`config.mk`:
```
export PLATFORM = asap7
export DESIGN_NAME = mem_stage_hs_flat
export DESIGN_NICKNAME = d
export VERILOG_FILES = /design/src/rtl/mem_stage_pkg.sv /design/src/rtl/mem_stage_hs_if.sv /design/src/rtl/mem_access_fsm.sv /design/src/rtl/mem_stage_hs.sv /design/src/flat_wrapper.sv
export SDC_FILE = /design/constraint.sdc
export NUM_CORES = 1
export LEC_CHECK = 0
export ABC_AREA = 1
export BUFFER_PORTS_ARGS = -buffer_cell BUFx2_ASAP7_75t_R
export CAP_MARGIN = 20
export CORE_MARGIN = 1.5
export CORE_UTILIZATION = 54
export CORNER = TC
export DETAILED_ROUTE_END_ITERATION = 16
export PLACE_DENSITY = 0.84
export SETUP_SLACK_MARGIN = 2.0
export SLEW_MARGIN = 20
export SYNTH_ARGS = -nofsm -noshare
export SYNTH_HDL_FRONTEND = slang
export SYNTH_SLANG_ARGS = --single-unit
```
`constraint.sdc`:
```
# times in ps, capacitances in fF
create_clock -name clk -period 590 [get_ports clk]
set_input_delay 29.5 -clock clk [delete_from_list [all_inputs] [get_ports clk]]
set_output_delay 29.5 -clock clk [all_outputs]
set_load 3 [all_outputs]
```
`src/rtl/mem_stage_pkg.sv`:
```
// Shared types for the MEM stage: access FSM states, branch condition codes and
// control-word bit positions.
package mem_stage_pkg;

    typedef enum logic [1:0] {
        StIdle = 2'd0,
        StReq  = 2'd1,
        StResp = 2'd2,
        StDone = 2'd3
    } mem_state_e;

    typedef enum logic [1:0] {
        BrcEqz    = 2'd0,
        BrcNez    = 2'd1,
        BrcLtz    = 2'd2,
        BrcAlways = 2'd3
    } brc_e;

    // ctl_i = {regwr, memrd, memwr, mem2reg, mov, branch}
    localparam int unsigned CtlWidth   = 6;
    localparam int unsigned CtlBranch  = 0;
    localparam int unsigned CtlMov     = 1;
    localparam int unsigned CtlMem2Reg = 2;
    localparam int unsigned CtlMemWr   = 3;
    localparam int unsigned CtlMemRd   = 4;
    localparam int unsigned CtlRegWr   = 5;

    function automatic logic branch_cond(brc_e brc, logic is_zero, logic is_neg);
        logic taken;
        taken = 1'b0;
        unique case (brc)
            BrcEqz:    taken = is_zero;
            BrcNez:    taken = ~is_zero;
            BrcLtz:    taken = is_neg;
            BrcAlways: taken = 1'b1;
        endcase
        return taken;
    endfunction

endpackage

```
`src/rtl/mem_stage_hs_if.sv`:
```
// Data-memory req/gnt/rvalid bus. The MEM stage is the master, the memory the slave.
interface mem_stage_hs_if #(
    parameter int unsigned ADDR_WIDTH = 8,
    parameter int unsigned DATA_WIDTH = 16
) ();

    logic                  req;
    logic                  we;
    logic [ADDR_WIDTH-1:0] addr;
    logic [DATA_WIDTH-1:0] wdata;
    logic                  gnt;
    logic                  rvalid;
    logic [DATA_WIDTH-1:0] rdata;

    modport master (
        output req, we, addr, wdata,
        input  gnt, rvalid, rdata
    );

    modport slave (
        input  req, we, addr, wdata,
        output gnt, rvalid, rdata
    );

endinterface

```
`src/rtl/mem_access_fsm.sv`:
```
// Memory access sequencer for the MEM stage: latches the access on acceptance,
// runs the req/gnt/rvalid handshake and hands the result to the WB register.
// Optional feature: define MEM_TIMEOUT_EN to abort accesses stuck for TIMEOUT_CYC
// cycles in REQ/RESP; otherwise accesses wait indefinitely and err_o is tied low.
module mem_access_fsm
    import mem_stage_pkg::*;
#(
    parameter int unsigned DATA_WIDTH  = 16,
    parameter int unsigned ADDR_WIDTH  = 8,
    parameter int unsigned REG_WIDTH   = 4,
    parameter int unsigned TIMEOUT_CYC = 64
) (
    input  logic                  clk,
    input  logic                  rst,
    input  logic                  mem_op_i,
    input  logic                  write_i,
    input  logic                  regwr_i,
    input  logic [ADDR_WIDTH-1:0] addr_i,
    input  logic [DATA_WIDTH-1:0] wdata_i,
    input  logic [REG_WIDTH-1:0]  wreg_i,
    input  logic                  wb_stall_i,
    mem_stage_hs_if.master        dm,
    output logic                  idle_o,
    output logic                  done_o,
    output logic [DATA_WIDTH-1:0] rdata_o,
    output logic [REG_WIDTH-1:0]  wreg_o,
    output logic                  regwr_o,
    output logic                  write_o,
    output logic                  err_o
);

    mem_state_e            state_q, state_d;
    logic [ADDR_WIDTH-1:0] addr_q;
    logic [DATA_WIDTH-1:0] wdata_q;
    logic [DATA_WIDTH-1:0] rdata_q;
    logic [REG_WIDTH-1:0]  wreg_q;
    logic                  regwr_q;
    logic                  write_q;
    logic                  capture;
    logic                  timeout_hit;

    // Read data arrives either with the grant (RESP skipped) or later in RESP.
    assign capture = dm.rvalid &
                     (((state_q == StReq) & dm.gnt & ~write_q) | (state_q == StResp));

    // State register.
    always_ff @(posedge clk) begin
        if (rst) begin
            state_q <= StIdle;
        end else begin
            state_q <= state_d;
        end
    end

    // Access latches: loaded only when a new access is accepted in IDLE.
    always_ff @(posedge clk) begin
        if (rst) begin
            addr_q  <= '0;
            wdata_q <= '0;
            wreg_q  <= '0;
            regwr_q <= 1'b0;
            write_q <= 1'b0;
            rdata_q <= '0;
        end else begin
            if ((state_q == StIdle) && mem_op_i) begin
                addr_q  <= addr_i;
                wdata_q <= wdata_i;
                wreg_q  <= wreg_i;
                regwr_q <= regwr_i;
                write_q <= write_i;
            end
            if (capture) begin
                rdata_q <= dm.rdata;
            end
        end
    end

    // Next-state logic; handshake progress takes priority over a timeout.
    always_comb begin
        state_d = state_q;
        unique case (state_q)
            StIdle: begin
                if (mem_op_i) state_d = StReq;
            end
            StReq: begin
                if (dm.gnt) begin
                    state_d = (write_q || dm.rvalid) ? StDone : StResp;
                end else if (timeout_hit) begin
                    state_d = StIdle;
                end
            end
            StResp: begin
                if (dm.rvalid) begin
                    state_d = StDone;
                end else if (timeout_hit) begin
                    state_d = StIdle;
                end
            end
            StDone: begin
                if (!wb_stall_i) state_d = StIdle;
            end
        endcase
    end

    // Outputs: bus driven from the latches so address/data stay stable in REQ.
    always_comb begin
        dm.req   = (state_q == StReq);
        dm.we    = write_q;
        dm.addr  = addr_q;
        dm.wdata = wdata_q;
        idle_o   = (state_q == StIdle);
        done_o   = (state_q == StDone) & ~wb_stall_i;
        rdata_o  = rdata_q;
        wreg_o   = wreg_q;
        regwr_o  = regwr_q;
        write_o  = write_q;
    end

`ifdef MEM_TIMEOUT_EN
    localparam int unsigned CntW = $clog2(TIMEOUT_CYC) + 1;

    logic [CntW-1:0] cnt_q, cnt_d;
    logic            waiting;
    logic            err_q, err_d;

    assign waiting     = (state_q == StReq) || (state_q == StResp);
    assign timeout_hit = waiting && (cnt_q == CntW'(TIMEOUT_CYC - 1));

    // Cycle counter for the wait in REQ/RESP and the abort pulse.
    always_comb begin
        cnt_d = waiting ? cnt_q + 1'b1 : '0;
        err_d = timeout_hit &
                ~(((state_q == StReq) & dm.gnt) | ((state_q == StResp) & dm.rvalid));
    end

    // Timeout counter and error pulse registers.
    always_ff @(posedge clk) begin
        if (rst) begin
            cnt_q <= '0;
            err_q <= 1'b0;
        end else begin
            cnt_q <= cnt_d;
            err_q <= err_d;
        end
    end

    assign err_o = err_q;
`else
    logic unused_timeout;

    assign timeout_hit    = 1'b0;
    assign err_o          = 1'b0;
    assign unused_timeout = ^TIMEOUT_CYC;
`endif

endmodule

```
`src/rtl/mem_stage_hs.sv`:
```
// MEM pipeline stage: branch resolution, EX forwarding, data-memory access via
// mem_access_fsm and the MEM/WB register.
// Optional feature: MEM_TIMEOUT_EN (access abort after TIMEOUT_CYC cycles).
module mem_stage_hs
    import mem_stage_pkg::*;
#(
    parameter int unsigned DATA_WIDTH  = 16,
    parameter int unsigned ADDR_WIDTH  = 8,
    parameter int unsigned IMM_WIDTH   = 8,
    parameter int unsigned REG_WIDTH   = 4,
    parameter int unsigned TIMEOUT_CYC = 64
) (
    input  logic                  clk,
    input  logic                  rst,
    input  logic                  in_valid_i,
    input  logic [ADDR_WIDTH-1:0] pc_i,
    input  logic [DATA_WIDTH-1:0] alu_i,
    input  logic [DATA_WIDTH-1:0] wdata_i,
    input  logic                  fwd_sel_i,
    input  logic [DATA_WIDTH-1:0] res_w_i,
    input  logic [IMM_WIDTH-1:0]  imm_i,
    input  logic [REG_WIDTH-1:0]  wreg_i,
    input  logic [CtlWidth-1:0]   ctl_i,
    input  logic [1:0]            brc_i,
    input  logic                  flush_i,
    input  logic                  wb_stall_i,
    mem_stage_hs_if.master        dm,
    output logic                  stall_o,
    output logic                  pc_src_o,
    output logic [ADDR_WIDTH-1:0] br_addr_o,
    output logic [DATA_WIDTH-1:0] fwd_m_o,
    output logic                  wb_valid_o,
    output logic                  wb_regwr_o,
    output logic [DATA_WIDTH-1:0] wb_data_o,
    output logic [REG_WIDTH-1:0]  wb_reg_o,
    output logic                  err_o
);

    logic                  live;
    logic                  mem_op;
    logic [DATA_WIDTH-1:0] operand;
    logic [DATA_WIDTH-1:0] sext_imm_d;
    logic [ADDR_WIDTH-1:0] sext_imm_a;
    logic                  fsm_idle;
    logic                  fsm_done;
    logic [DATA_WIDTH-1:0] fsm_rdata;
    logic [REG_WIDTH-1:0]  fsm_wreg;
    logic                  fsm_regwr;
    logic                  fsm_write;
    logic                  unused_mem2reg;

    logic                  wb_valid_q, wb_valid_d;
    logic                  wb_regwr_q, wb_regwr_d;
    logic [DATA_WIDTH-1:0] wb_data_q, wb_data_d;
    logic [REG_WIDTH-1:0]  wb_reg_q, wb_reg_d;

    // Loads always write back the memory data, so mem2reg carries no extra meaning here.
    assign unused_mem2reg = ctl_i[CtlMem2Reg];

    // Datapath: forwarding, branch target/condition and stall request.
    always_comb begin
        live       = in_valid_i & ~flush_i;
        mem_op     = live & (ctl_i[CtlMemRd] | ctl_i[CtlMemWr]);
        operand    = fwd_sel_i ? res_w_i : wdata_i;
        sext_imm_d = DATA_WIDTH'($signed(imm_i));
        sext_imm_a = ADDR_WIDTH'($signed(imm_i));
        fwd_m_o    = ctl_i[CtlMov] ? sext_imm_d : alu_i;
        br_addr_o  = pc_i + sext_imm_a;
        pc_src_o   = live & ctl_i[CtlBranch] &
                     branch_cond(brc_e'(brc_i), operand == '0, operand[DATA_WIDTH-1]);
        stall_o    = ~fsm_idle | mem_op;
    end

    mem_access_fsm #(
        .DATA_WIDTH  (DATA_WIDTH),
        .ADDR_WIDTH  (ADDR_WIDTH),
        .REG_WIDTH   (REG_WIDTH),
        .TIMEOUT_CYC (TIMEOUT_CYC)
    ) u_fsm (
        .clk        (clk),
        .rst        (rst),
        .mem_op_i   (mem_op),
        .write_i    (ctl_i[CtlMemWr]),
        .regwr_i    (ctl_i[CtlRegWr]),
        .addr_i     (ADDR_WIDTH'(imm_i)),
        .wdata_i    (operand),
        .wreg_i     (wreg_i),
        .wb_stall_i (wb_stall_i),
        .dm         (dm),
        .idle_o     (fsm_idle),
        .done_o     (fsm_done),
        .rdata_o    (fsm_rdata),
        .wreg_o     (fsm_wreg),
        .regwr_o    (fsm_regwr),
        .write_o    (fsm_write),
        .err_o      (err_o)
    );

    // MEM/WB next value: completed access, pass-through op, or a bubble.
    always_comb begin
        wb_valid_d = 1'b0;
        wb_regwr_d = 1'b0;
        wb_data_d  = '0;
        wb_reg_d   = '0;
        if (fsm_done) begin
            wb_valid_d = 1'b1;
            wb_regwr_d = fsm_regwr & ~fsm_write;
            wb_data_d  = fsm_write ? '0 : fsm_rdata;
            wb_reg_d   = fsm_wreg;
        end else if (fsm_idle && !mem_op) begin
            wb_valid_d = live;
            wb_regwr_d = live & ctl_i[CtlRegWr];
            wb_data_d  = fwd_m_o;
            wb_reg_d   = wreg_i;
        end
    end

    // MEM/WB register, frozen while WB stalls.
    always_ff @(posedge clk) begin
        if (rst) begin
            wb_valid_q <= 1'b0;
            wb_regwr_q <= 1'b0;
            wb_data_q  <= '0;
            wb_reg_q   <= '0;
        end else if (!wb_stall_i) begin
            wb_valid_q <= wb_valid_d;
            wb_regwr_q <= wb_regwr_d;
            wb_data_q  <= wb_data_d;
            wb_reg_q   <= wb_reg_d;
        end
    end

    assign wb_valid_o = wb_valid_q;
    assign wb_regwr_o = wb_regwr_q;
    assign wb_data_o  = wb_data_q;
    assign wb_reg_o   = wb_reg_q;

endmodule

```
`src/flat_wrapper.sv`:
```
// flat-port wrapper written by rule: the top's interface ports become plain ports
module mem_stage_hs_flat import mem_stage_pkg::*;
#(
    parameter int unsigned DATA_WIDTH  = 16,
    parameter int unsigned ADDR_WIDTH  = 8,
    parameter int unsigned IMM_WIDTH   = 8,
    parameter int unsigned REG_WIDTH   = 4,
    parameter int unsigned TIMEOUT_CYC = 64
)
  (clk, rst, in_valid_i, pc_i, alu_i, wdata_i, fwd_sel_i, res_w_i, imm_i, wreg_i, ctl_i, brc_i, flush_i, wb_stall_i, stall_o, pc_src_o, br_addr_o, fwd_m_o, wb_valid_o, wb_regwr_o, wb_data_o, wb_reg_o, err_o, dm_req, dm_we, dm_addr, dm_wdata, dm_gnt, dm_rvalid, dm_rdata);
  mem_stage_hs_if #(.ADDR_WIDTH(ADDR_WIDTH), .DATA_WIDTH(DATA_WIDTH)) dm_i ();
  input  logic clk;
  input  logic rst;
  input  logic in_valid_i;
  input  logic [ADDR_WIDTH-1:0] pc_i;
  input  logic [DATA_WIDTH-1:0] alu_i;
  input  logic [DATA_WIDTH-1:0] wdata_i;
  input  logic fwd_sel_i;
  input  logic [DATA_WIDTH-1:0] res_w_i;
  input  logic [IMM_WIDTH-1:0] imm_i;
  input  logic [REG_WIDTH-1:0] wreg_i;
  input  logic [CtlWidth-1:0] ctl_i;
  input  logic [1:0] brc_i;
  input  logic flush_i;
  input  logic wb_stall_i;
  output logic stall_o;
  output logic pc_src_o;
  output logic [ADDR_WIDTH-1:0] br_addr_o;
  output logic [DATA_WIDTH-1:0] fwd_m_o;
  output logic wb_valid_o;
  output logic wb_regwr_o;
  output logic [DATA_WIDTH-1:0] wb_data_o;
  output logic [REG_WIDTH-1:0] wb_reg_o;
  output logic err_o;
  output wire logic [$bits(dm_i.req)-1:0] dm_req;
  output wire logic [$bits(dm_i.we)-1:0] dm_we;
  output wire logic [$bits(dm_i.addr)-1:0] dm_addr;
  output wire logic [$bits(dm_i.wdata)-1:0] dm_wdata;
  input wire logic [$bits(dm_i.gnt)-1:0] dm_gnt;
  input wire logic [$bits(dm_i.rvalid)-1:0] dm_rvalid;
  input wire logic [$bits(dm_i.rdata)-1:0] dm_rdata;
  assign dm_req = dm_i.req;
  assign dm_we = dm_i.we;
  assign dm_addr = dm_i.addr;
  assign dm_wdata = dm_i.wdata;
  assign dm_i.gnt = dm_gnt;
  assign dm_i.rvalid = dm_rvalid;
  assign dm_i.rdata = dm_rdata;
  mem_stage_hs #(.DATA_WIDTH(DATA_WIDTH), .ADDR_WIDTH(ADDR_WIDTH), .IMM_WIDTH(IMM_WIDTH), .REG_WIDTH(REG_WIDTH), .TIMEOUT_CYC(TIMEOUT_CYC)) u_core (.clk(clk), .rst(rst), .in_valid_i(in_valid_i), .pc_i(pc_i), .alu_i(alu_i), .wdata_i(wdata_i), .fwd_sel_i(fwd_sel_i), .res_w_i(res_w_i), .imm_i(imm_i), .wreg_i(wreg_i), .ctl_i(ctl_i), .brc_i(brc_i), .flush_i(flush_i), .wb_stall_i(wb_stall_i), .dm(dm_i), .stall_o(stall_o), .pc_src_o(pc_src_o), .br_addr_o(br_addr_o), .fwd_m_o(fwd_m_o), .wb_valid_o(wb_valid_o), .wb_regwr_o(wb_regwr_o), .wb_data_o(wb_data_o), .wb_reg_o(wb_reg_o), .err_o(err_o));
endmodule
```
==> metrics.md, run 1 <==
| Metric | Value |
|---|---|
| Outcome | `finished, final reports clean` |
| Synth top area cells | `DFFHQNx1 (34%), NAND2x1 (10%), AO21x1 (8.9%), OA21x2 (7.2%), NOR2x1 (6.2%)` |
| M2 Use GR | `between 10% and 20%` |
| Drt first pass iters | `3` |
| Number of H-tree levels | `3` |
| Max-slew violations | `0` |
| HP Start | `imm_i[7]` |
| Syn nets | `about 630` |
| Vias | `between 5,000 and 6,000` |
| Post-CTS Setup Bufs | `0` |
| Antenna Cells | `0` |
| Global-route wire length before repair | `around 2.3 mm` |
| # setup viols final | `0` |
| Drt total wl | `about 1.5 mm` |
| Mean routed wirelength per cell | `1.87 µm` |
| Post-DR vias/cell | `approximately 6.3` |
| Post-route setup slack | `around 240 ps` |
| RD Place Congestion | `between 0.5 and 0.6` |
| Mapped Cells | `approximately 530` |
| Syn. warnings | `1` |
| Hold WC Path Type | `input pin to flop` |
| Arr. time, crit path | `between 300 and 400 ps` |
| Crit. End Element | `output port` |
| Die width | `13.6 µm` |
| CTS tree | `done` |
| Final Hold Vio Count | `0` |
| Die H | `roughly 14 µm` |
| Worst-path maximum fanout | `30` |
| Mean Syn Cell Area | `roughly 0.12 µm²` |
| Seq/Total Area, Yosys | `around a third` |
| Clock Path Buffers | `2` |
| Final Cycle Share | `between 50 and 60%` |
| Startpoint Class | `input pin` |
| End of the worst hold path | `u_core.u_fsm.dm.addr[7]$_SDFFE_PP0P_` |
| Layout cell share with drive strength beyond 1 | `46.8%` |
| Hold buffers post-CTS | `35` |
| Worst path max stage delay | `67 ps` |
| Worst slew pin tran | `~220 ps` |
| Worst EP required | `approximately 560 ps` |
| Residual DRC | `0` |
| Nets | `roughly 820` |
| GR Overflow Total | `0` |
| Fill count | `608` |
| Core Box Area | `between 100 and 150 µm²` |
| Dpl ws | `245 ps` |
| Setup_tns | `0 ps` |
| R2r setup slk | `roughly 240 ps` |
| Grt peak-use layer | `M2` |
| Clk_skew | `5.52 ps` |
| Area of the die | `roughly 180 µm²` |
| Synth top area share | `between 30% and 40%` |
| M3 usage | `18.1%` |
| Antenna-violating nets left | `0` |
| Overall power | `around 0.52 mW` |
| I/O pin count | `175` |
| Vias in the first global route | `between 4,000 and 5,000` |
| Slew HR | `approximately a third` |
| CTS sink count | `70` |
| CTS buffer count | `9` |
| Worst path cell trace | `BUFx2, INVx1, NAND2x1, AOI21x1, INVx1, NOR2x1, NAND3x1, OAI21x1, AOI21x1, BUFx2` |
| IO buf count | `roughly 170` |
| R2r worst-path depth | `5` |
| Distinct cells, synth | `32` |
| Yosys reg bits | `70` |
| Gr usage total | `about 9.8%` |
| CP Class | `input pin to output port` |
| Hold path depth | `3` |
| Largest net degree at the start of global routing | `61` |
| Hpwl dp | `1.16 mm` |
| Initial drt markers | `around 120` |
| Synthesized area | `between 60 and 70 µm²` |
| Initial Util | `a little under three fifths` |
| Slowest-stage cell, CP | `BUFx2` |
| Pwr Density | `~6600 mW/mm²` |
| FF-to-FF Start | `u_core.u_fsm.state_q[1]$_SDFFE_PP0P_` |
| RSZ-0062 raised after global routing | `false` |
| Worst skew pair latency | `65 ps` |
| Achievable Freq | `2890 MHz` |
| Area growth, synth to finish | `28.3%` |
| Row cnt | `38` |
| Capturing point of the worst reg2reg path | `u_core.u_fsm.dm.wdata[0]$_SDFFE_PP0P_` |
| Leakage | `roughly 65 nW` |
| Worst-path clk slew | `32 ps` |
| Max_cap viols | `0` |
| Post-CTS Resized | `0` |
| Root buffer cell | `BUFx2` |
| Post-synth top area cell | `DFFHQNx1` |
| M4 Usage GRT | `about 5.9%` |
| Worst IR Drop VDD | `around 3 mV` |
| Min Tclk post-route | `about 350 ps` |
-- cell usage in the layout, fill, tap and decap left out, types with 13 or more instances in the layout --
cell / instances
NAND2x1: 70
DFFHQNx1: 70
AND2x2: 17
NOR2x1: 43
AND3x1: 21
OAI21x1: 13
INVx1: 82
OA21x2: 43
OA211x2: 24
AO21x1: 62
BUFx2: 225
-- state kept, by name, summed over array words and instances, names as in the netlist --
register / count
u_core.wb_valid_o: 1
u_core.wb_reg_o: 4
u_core.u_fsm.rdata_o: 16
u_core.u_fsm.dm.we: 1
u_core.u_fsm.state_q: 2
u_core.u_fsm.dm.addr: 8
u_core.wb_data_o: 16
u_core.wb_regwr_o: 1
u_core.u_fsm.dm.wdata: 16
u_core.u_fsm.regwr_o: 1
u_core.u_fsm.wreg_o: 4
-- worst max-delay path: cells and delay by family --
family | cells | cell delay, ps
buffers and inverters | 4 | 168
AO/OA/AOI/OAI | 3 | 43
AND/OR/NAND/NOR | 3 | 69
-- final cells by class --
cell class,instances,area [µm²],share of cell area (%)
Clock buffer,16,1.97,2.53
Inverter,91,4.17,5.36
Multi-Input combinational cell,334,33.4,42.9
Sequential cell,70,20.4,26.2
Tap cell,76,2.22,2.85
Tie cell,1,0.0437,0.0562
Timing Repair Buffer,214,15.6,20.1
-- kinds of logic (layout without fill, tap and decap cells) --
group,after synthesis,after routing,share of synthesized area [%]
compound gates,160,160,27.3
xor+xnor,10,10,2.65
fa+ha+maj,3,3,0.890
buf+inv,121,321,11.2
flops,70,70,33.7
other cells,1,1,0.0722
simple gates,161,161,24.2
-- where the power goes --
part           switching, mW  internal, mW  total, mW
sequential            0.0189         0.182      0.201
clock                 0.0492        0.0595      0.109
combinational          0.112        0.0937      0.206
-- how the worst max path moves through the flow --
stage | start | endpoint | cells after the start
after floorplan | u_core.u_fsm.state_q[1]$_SDFFE_PP0P_ | u_core.u_fsm.dm.addr[2]$_SDFFE_PP0P_ | 5
after global placement | fwd_sel_i | pc_src_o | 10
after detailed placement | fwd_sel_i | pc_src_o | 10
after CTS | fwd_sel_i | pc_src_o | 10
after global routing | u_core.u_fsm.state_q[1]$_SDFFE_PP0P_ | u_core.u_fsm.dm.wdata[11]$_SDFFE_PP0P_ | 5
final | fwd_sel_i | pc_src_o | 10
-- Yosys cell counts --
| library cell | n |
|---|---|
| NOR2x2 | 3 |
| XOR2x2 | 8 |
| NAND2x1 | 70 |
| INVx3 | 2 |
| NOR2x1 | 43 |
| AOI221x1 | 3 |
| AO21x2 | 1 |
| BUFx6f | 4 |
| NAND2x2 | 1 |
| XNOR2x2 | 2 |
| AO21x1 | 62 |
| NAND3x1 | 4 |
| OR2x2 | 1 |
| MAJx2 | 1 |
| NOR3x1 | 1 |
| AND2x2 | 17 |
| INVx2 | 5 |
| OA21x2 | 43 |
| AO221x1 | 1 |
| OA211x2 | 24 |
| TIELOx1 | 1 |
| AOI21x1 | 12 |
| AND3x1 | 21 |
| INVx4 | 1 |
| BUFx4f | 2 |
| INVx1 | 83 |
| BUFx3 | 4 |
| AOI211x1 | 1 |
| BUFx2 | 20 |
| FAx1 | 2 |
| DFFHQNx1 | 70 |
| OAI21x1 | 13 |
-- per-stage QoR --
step	std cells	utilization [%]	hold slack, ps	area (µm²)
after global routing	802	72.0	0.0933	77.8
after CTS	795	71.5	0.108	77.3
after global placement	744	67.4	52.8	72.8
final	802	72.0	6.36	77.8
after detailed placement	744	67.4	53.1	72.8
after floorplan	526	-	40.3	60.6
-- metal layers --
metal	up-vias	wire [µm]
M1	2064	-
M2	2509	511
M3	344	655
M4	114	215
M5	2	117
M6	0	0
M7	-	0
No activity file was read; power rests on OpenSTA's default activity.
==> inputs of run 2 (changes only) <==
--- a/config.mk
+++ b/config.mk
@@ -9,10 +9,10 @@
 export BUFFER_PORTS_ARGS = -buffer_cell BUFx2_ASAP7_75t_R
 export CAP_MARGIN = 20
 export CORE_MARGIN = 1.5
-export CORE_UTILIZATION = 54
+export CORE_UTILIZATION = 46
 export CORNER = TC
 export DETAILED_ROUTE_END_ITERATION = 16
-export PLACE_DENSITY = 0.84
+export PLACE_DENSITY = 0.76
 export SETUP_SLACK_MARGIN = 2.0
 export SLEW_MARGIN = 20
 export SYNTH_ARGS = -nofsm -noshare
==> constraint.sdc (replaced) <==
# times in ps, capacitances in fF
create_clock -name clk -period 310 [get_ports clk]
set_input_delay 15.5 -clock clk [delete_from_list [all_inputs] [get_ports clk]]
set_output_delay 15.5 -clock clk [all_outputs]
set_load 3 [all_outputs]
==> run 2 against run 1 <==
  * Setup slack got worse by 220 ps
  * Final cell count rose by 5.1%
  * Flip-flop and latch count did not move
  * Largest cell class unchanged
  * Die area rose by 13%
  * Critical path type unchanged
  * Sequential share of layout area fell by 0.94 points
  * Power rose by 91%
  * Routed wire length rose by 3.0%
  * Hold slack got worse by 3.7 ps
  * Sequential power rose by 92%
==> metrics.md, run 2 (synthesis results as in run 1) <==
| Metric | Value |
|---|---|
| FF-to-FF Start | `u_core.u_fsm.state_q[1]$_SDFFE_PP0P_` |
| Nets | `856` |
| Largest net degree at the start of global routing | `37` |
| Overall power | `just under 1 mW` |
| Slowest-stage cell, CP | `XOR2x2` |
| CTS sink count | `70` |
| Clk_skew | `about 3.3 ps` |
| Post-route cell area | `between 80 and 90 µm²` |
| Hold WC Path Type | `input pin to flop` |
| Clock Path Buffers | `2` |
| Crit. End Element | `output port` |
| Delay-heaviest family, CP | `buffers and inverters` |
| Post-CTS Resized | `0` |
| Vias | `5,210` |
| P_sw | `approximately 0.35 mW` |
| CTS tree | `done` |
| Max-slew violations | `0` |
| RSZ-0062 raised after global routing | `false` |
| Min Tclk post-route | `290 ps` |
| Number of H-tree levels | `3` |
| Drt total wl | `about 1.5 mm` |
| Final Cycle Share | `approximately 93%` |
| Achievable Freq | `between 3000 and 4000 MHz` |
| Worst path max stage delay | `32 ps` |
| Final Hold Vio Count | `0` |
| End of the worst hold path | `u_core.u_fsm.rdata_o[2]$_SDFFE_PP0P_` |
| CTS buffer count | `9` |
| Commonest non-fill, non-tap cell in the layout | `BUFx2` |
| Fill count | `around 720` |
| Area of the die | `210 µm²` |
| Hold path depth | `3` |
| Worst-path clk slew | `21 ps` |
| Max_cap viols | `0` |
| RD Place Congestion | `around 0.55` |
| Worst slew pin tran | `around 110 ps` |
| Outcome | `finished, final reports clean` |
| M2 wire length | `between 500 and 600 µm` |
| Die width | `~14 µm` |
| Post-DR vias/cell | `approximately 6.2` |
| Hpwl dp | `around 1.2 mm` |
| Slew HR | `65.8%` |
| Area taken by multi-input logic gates | `between 30 and 40 µm²` |
| Switch share | `a little over a third` |
| Worst skew pair latency | `between 60 and 70 ps` |
| Final core occ | `between 60% and 70%` |
| WHS | `approximately 2.7 ps` |
| Placed cells | `760` |
| R2r worst-path depth | `5` |
| Worst path cell trace | `BUFx2, BUFx2, AND2x2, FAx1, INVx1, FAx1, INVx1, AND3x1, OA21x2, XOR2x2, BUFx2` |
| I/O pin count | `roughly 180` |
| Mean routed wirelength per cell | `1.83 µm` |
| DP Area | `around 74 µm²` |
| R2r setup slk | `approximately 46 ps` |
| Final Non-Filler Cells | `roughly 840` |
| Initial Util | `between 40% and 50%` |
| Setup_tns | `0 ps` |
| Clock power share | `19.5%` |
| Global-route wire length before repair | `between 2 and 2.5 mm` |
| Worst EP required | `around 290 ps` |
| Root buffer cell | `BUFx4` |
| Residual DRC | `0` |
| Drt first pass iters | `4` |
| Crit path top cell by count | `BUFx2` |
| HP Start | `dm_rdata[2]` |
| Gr usage total | `under 10%` |
| Initial drt markers | `76` |
| Row cnt | `42` |
| Most frequent cells in the layout | `BUFx2 (241), INVx1 (82), NAND2x1 (70), DFFHQNx1 (70), AO21x1 (62)` |
| Post-route setup slack | `roughly 20 ps` |
| Sequential Power Share | `approximately two fifths` |
| Vias in the first global route | `between 5,000 and 6,000` |
| Sequential cell area | `20.4 µm²` |
| CP Class | `input pin to output port` |
| Logic pwr share | `around 41%` |
| Internal | `around 0.64 mW` |
| Antenna-violating nets left | `0` |
| M4 wire length | `between 200 and 250 µm` |
| Die H | `14.5 µm` |
| IO buf count | `172` |
| Leakage | `between 60 and 70 nW` |
| Bufs and invs on worst path | `5` |
| Dpl ws | `roughly 46 ps` |
| Core Box Area | `~130 µm²` |
| M3 routed WL | `695 µm` |
| Layout cell share with drive strength beyond 1 | `49.1%` |
| # setup viols final | `0` |
| Worst IR Drop VDD | `roughly 3.5 mV` |
| Startpoint Class | `input pin` |
| Pwr Density | `about 12,000 mW/mm²` |
| GR Overflow Total | `0` |
| Antenna Cells | `0` |
| Worst-path maximum fanout | `4` |
| Capturing point of the worst reg2reg path | `u_core.u_fsm.dm.wdata[15]$_SDFFE_PP0P_` |
| Arr. time, crit path | `274 ps` |
| Area growth, synth to finish | `33.1%` |
-- run 2: cell count changes in the layout (fill, tap and decap cells not counted), sizes merged --
cell | previous run | this run
BUF | 230 | 262
INV | 91 | 92
-- run 2: worst register-to-register path, stage delays in order, from the launching register on --
cell and delay, ps:
DFFHQNx1 81, NAND2x1 44, NOR2x2 25, INVx3 39, OA21x2 43, OA21x2 21
-- run 2: worst max path at each step --
stage	startpoint	end	slack, ps	cells past startpoint
after floorplan	u_core.u_fsm.state_q[1]$_SDFFE_PP0P_	u_core.u_fsm.dm.addr[2]$_SDFFE_PP0P_	65	5
after global placement	imm_i[0]	br_addr_o[7]	46	10
after detailed placement	imm_i[0]	br_addr_o[7]	46	10
after CTS	imm_i[0]	br_addr_o[7]	28	11
after global routing	imm_i[0]	br_addr_o[7]	10	11
final	imm_i[0]	br_addr_o[7]	20	11
-- run 2: power groups by stage --
stage / Combinational, mW / Clock, mW / Sequential [mW]
finish: 0.406 / 0.192 / 0.385
global route: 0.426 / 0.203 / 0.388
CTS: 0.406 / 0.194 / 0.385
detailed placement: 0.391 / 0 / 0.397
global placement: 0.387 / 0 / 0.396
floorplan: 0.306 / 0 / 0.392
-- run 2: final cells by class --
class | count | area share, %
tap | 84 | 3.04
tie | 1 | 0.0542
inverter | 91 | 5.17
sequential | 70 | 25.3
multi-input combinational | 334 | 41.4
clock buffer | 15 | 2.11
clock inverter | 1 | 0.126
timing repair buffer | 247 | 22.8
-- run 2: repair_timing --
item | CTS | global route
hold endpoints to repair | 42 | 10
setup buffers | 0 | 0
hold buffers | 57 | 10
-- run 2: layer usage --
metal  global-route usage, %  vias up  part of all wire, %
M2                      18.2     2580                   35
M3                      16.4      396                   45
M1                         -     2130                    -
M4                      4.28      104                   13
M6                         0        0                    0
M5                      4.60        0                  7.2
M7                         0        -                    0
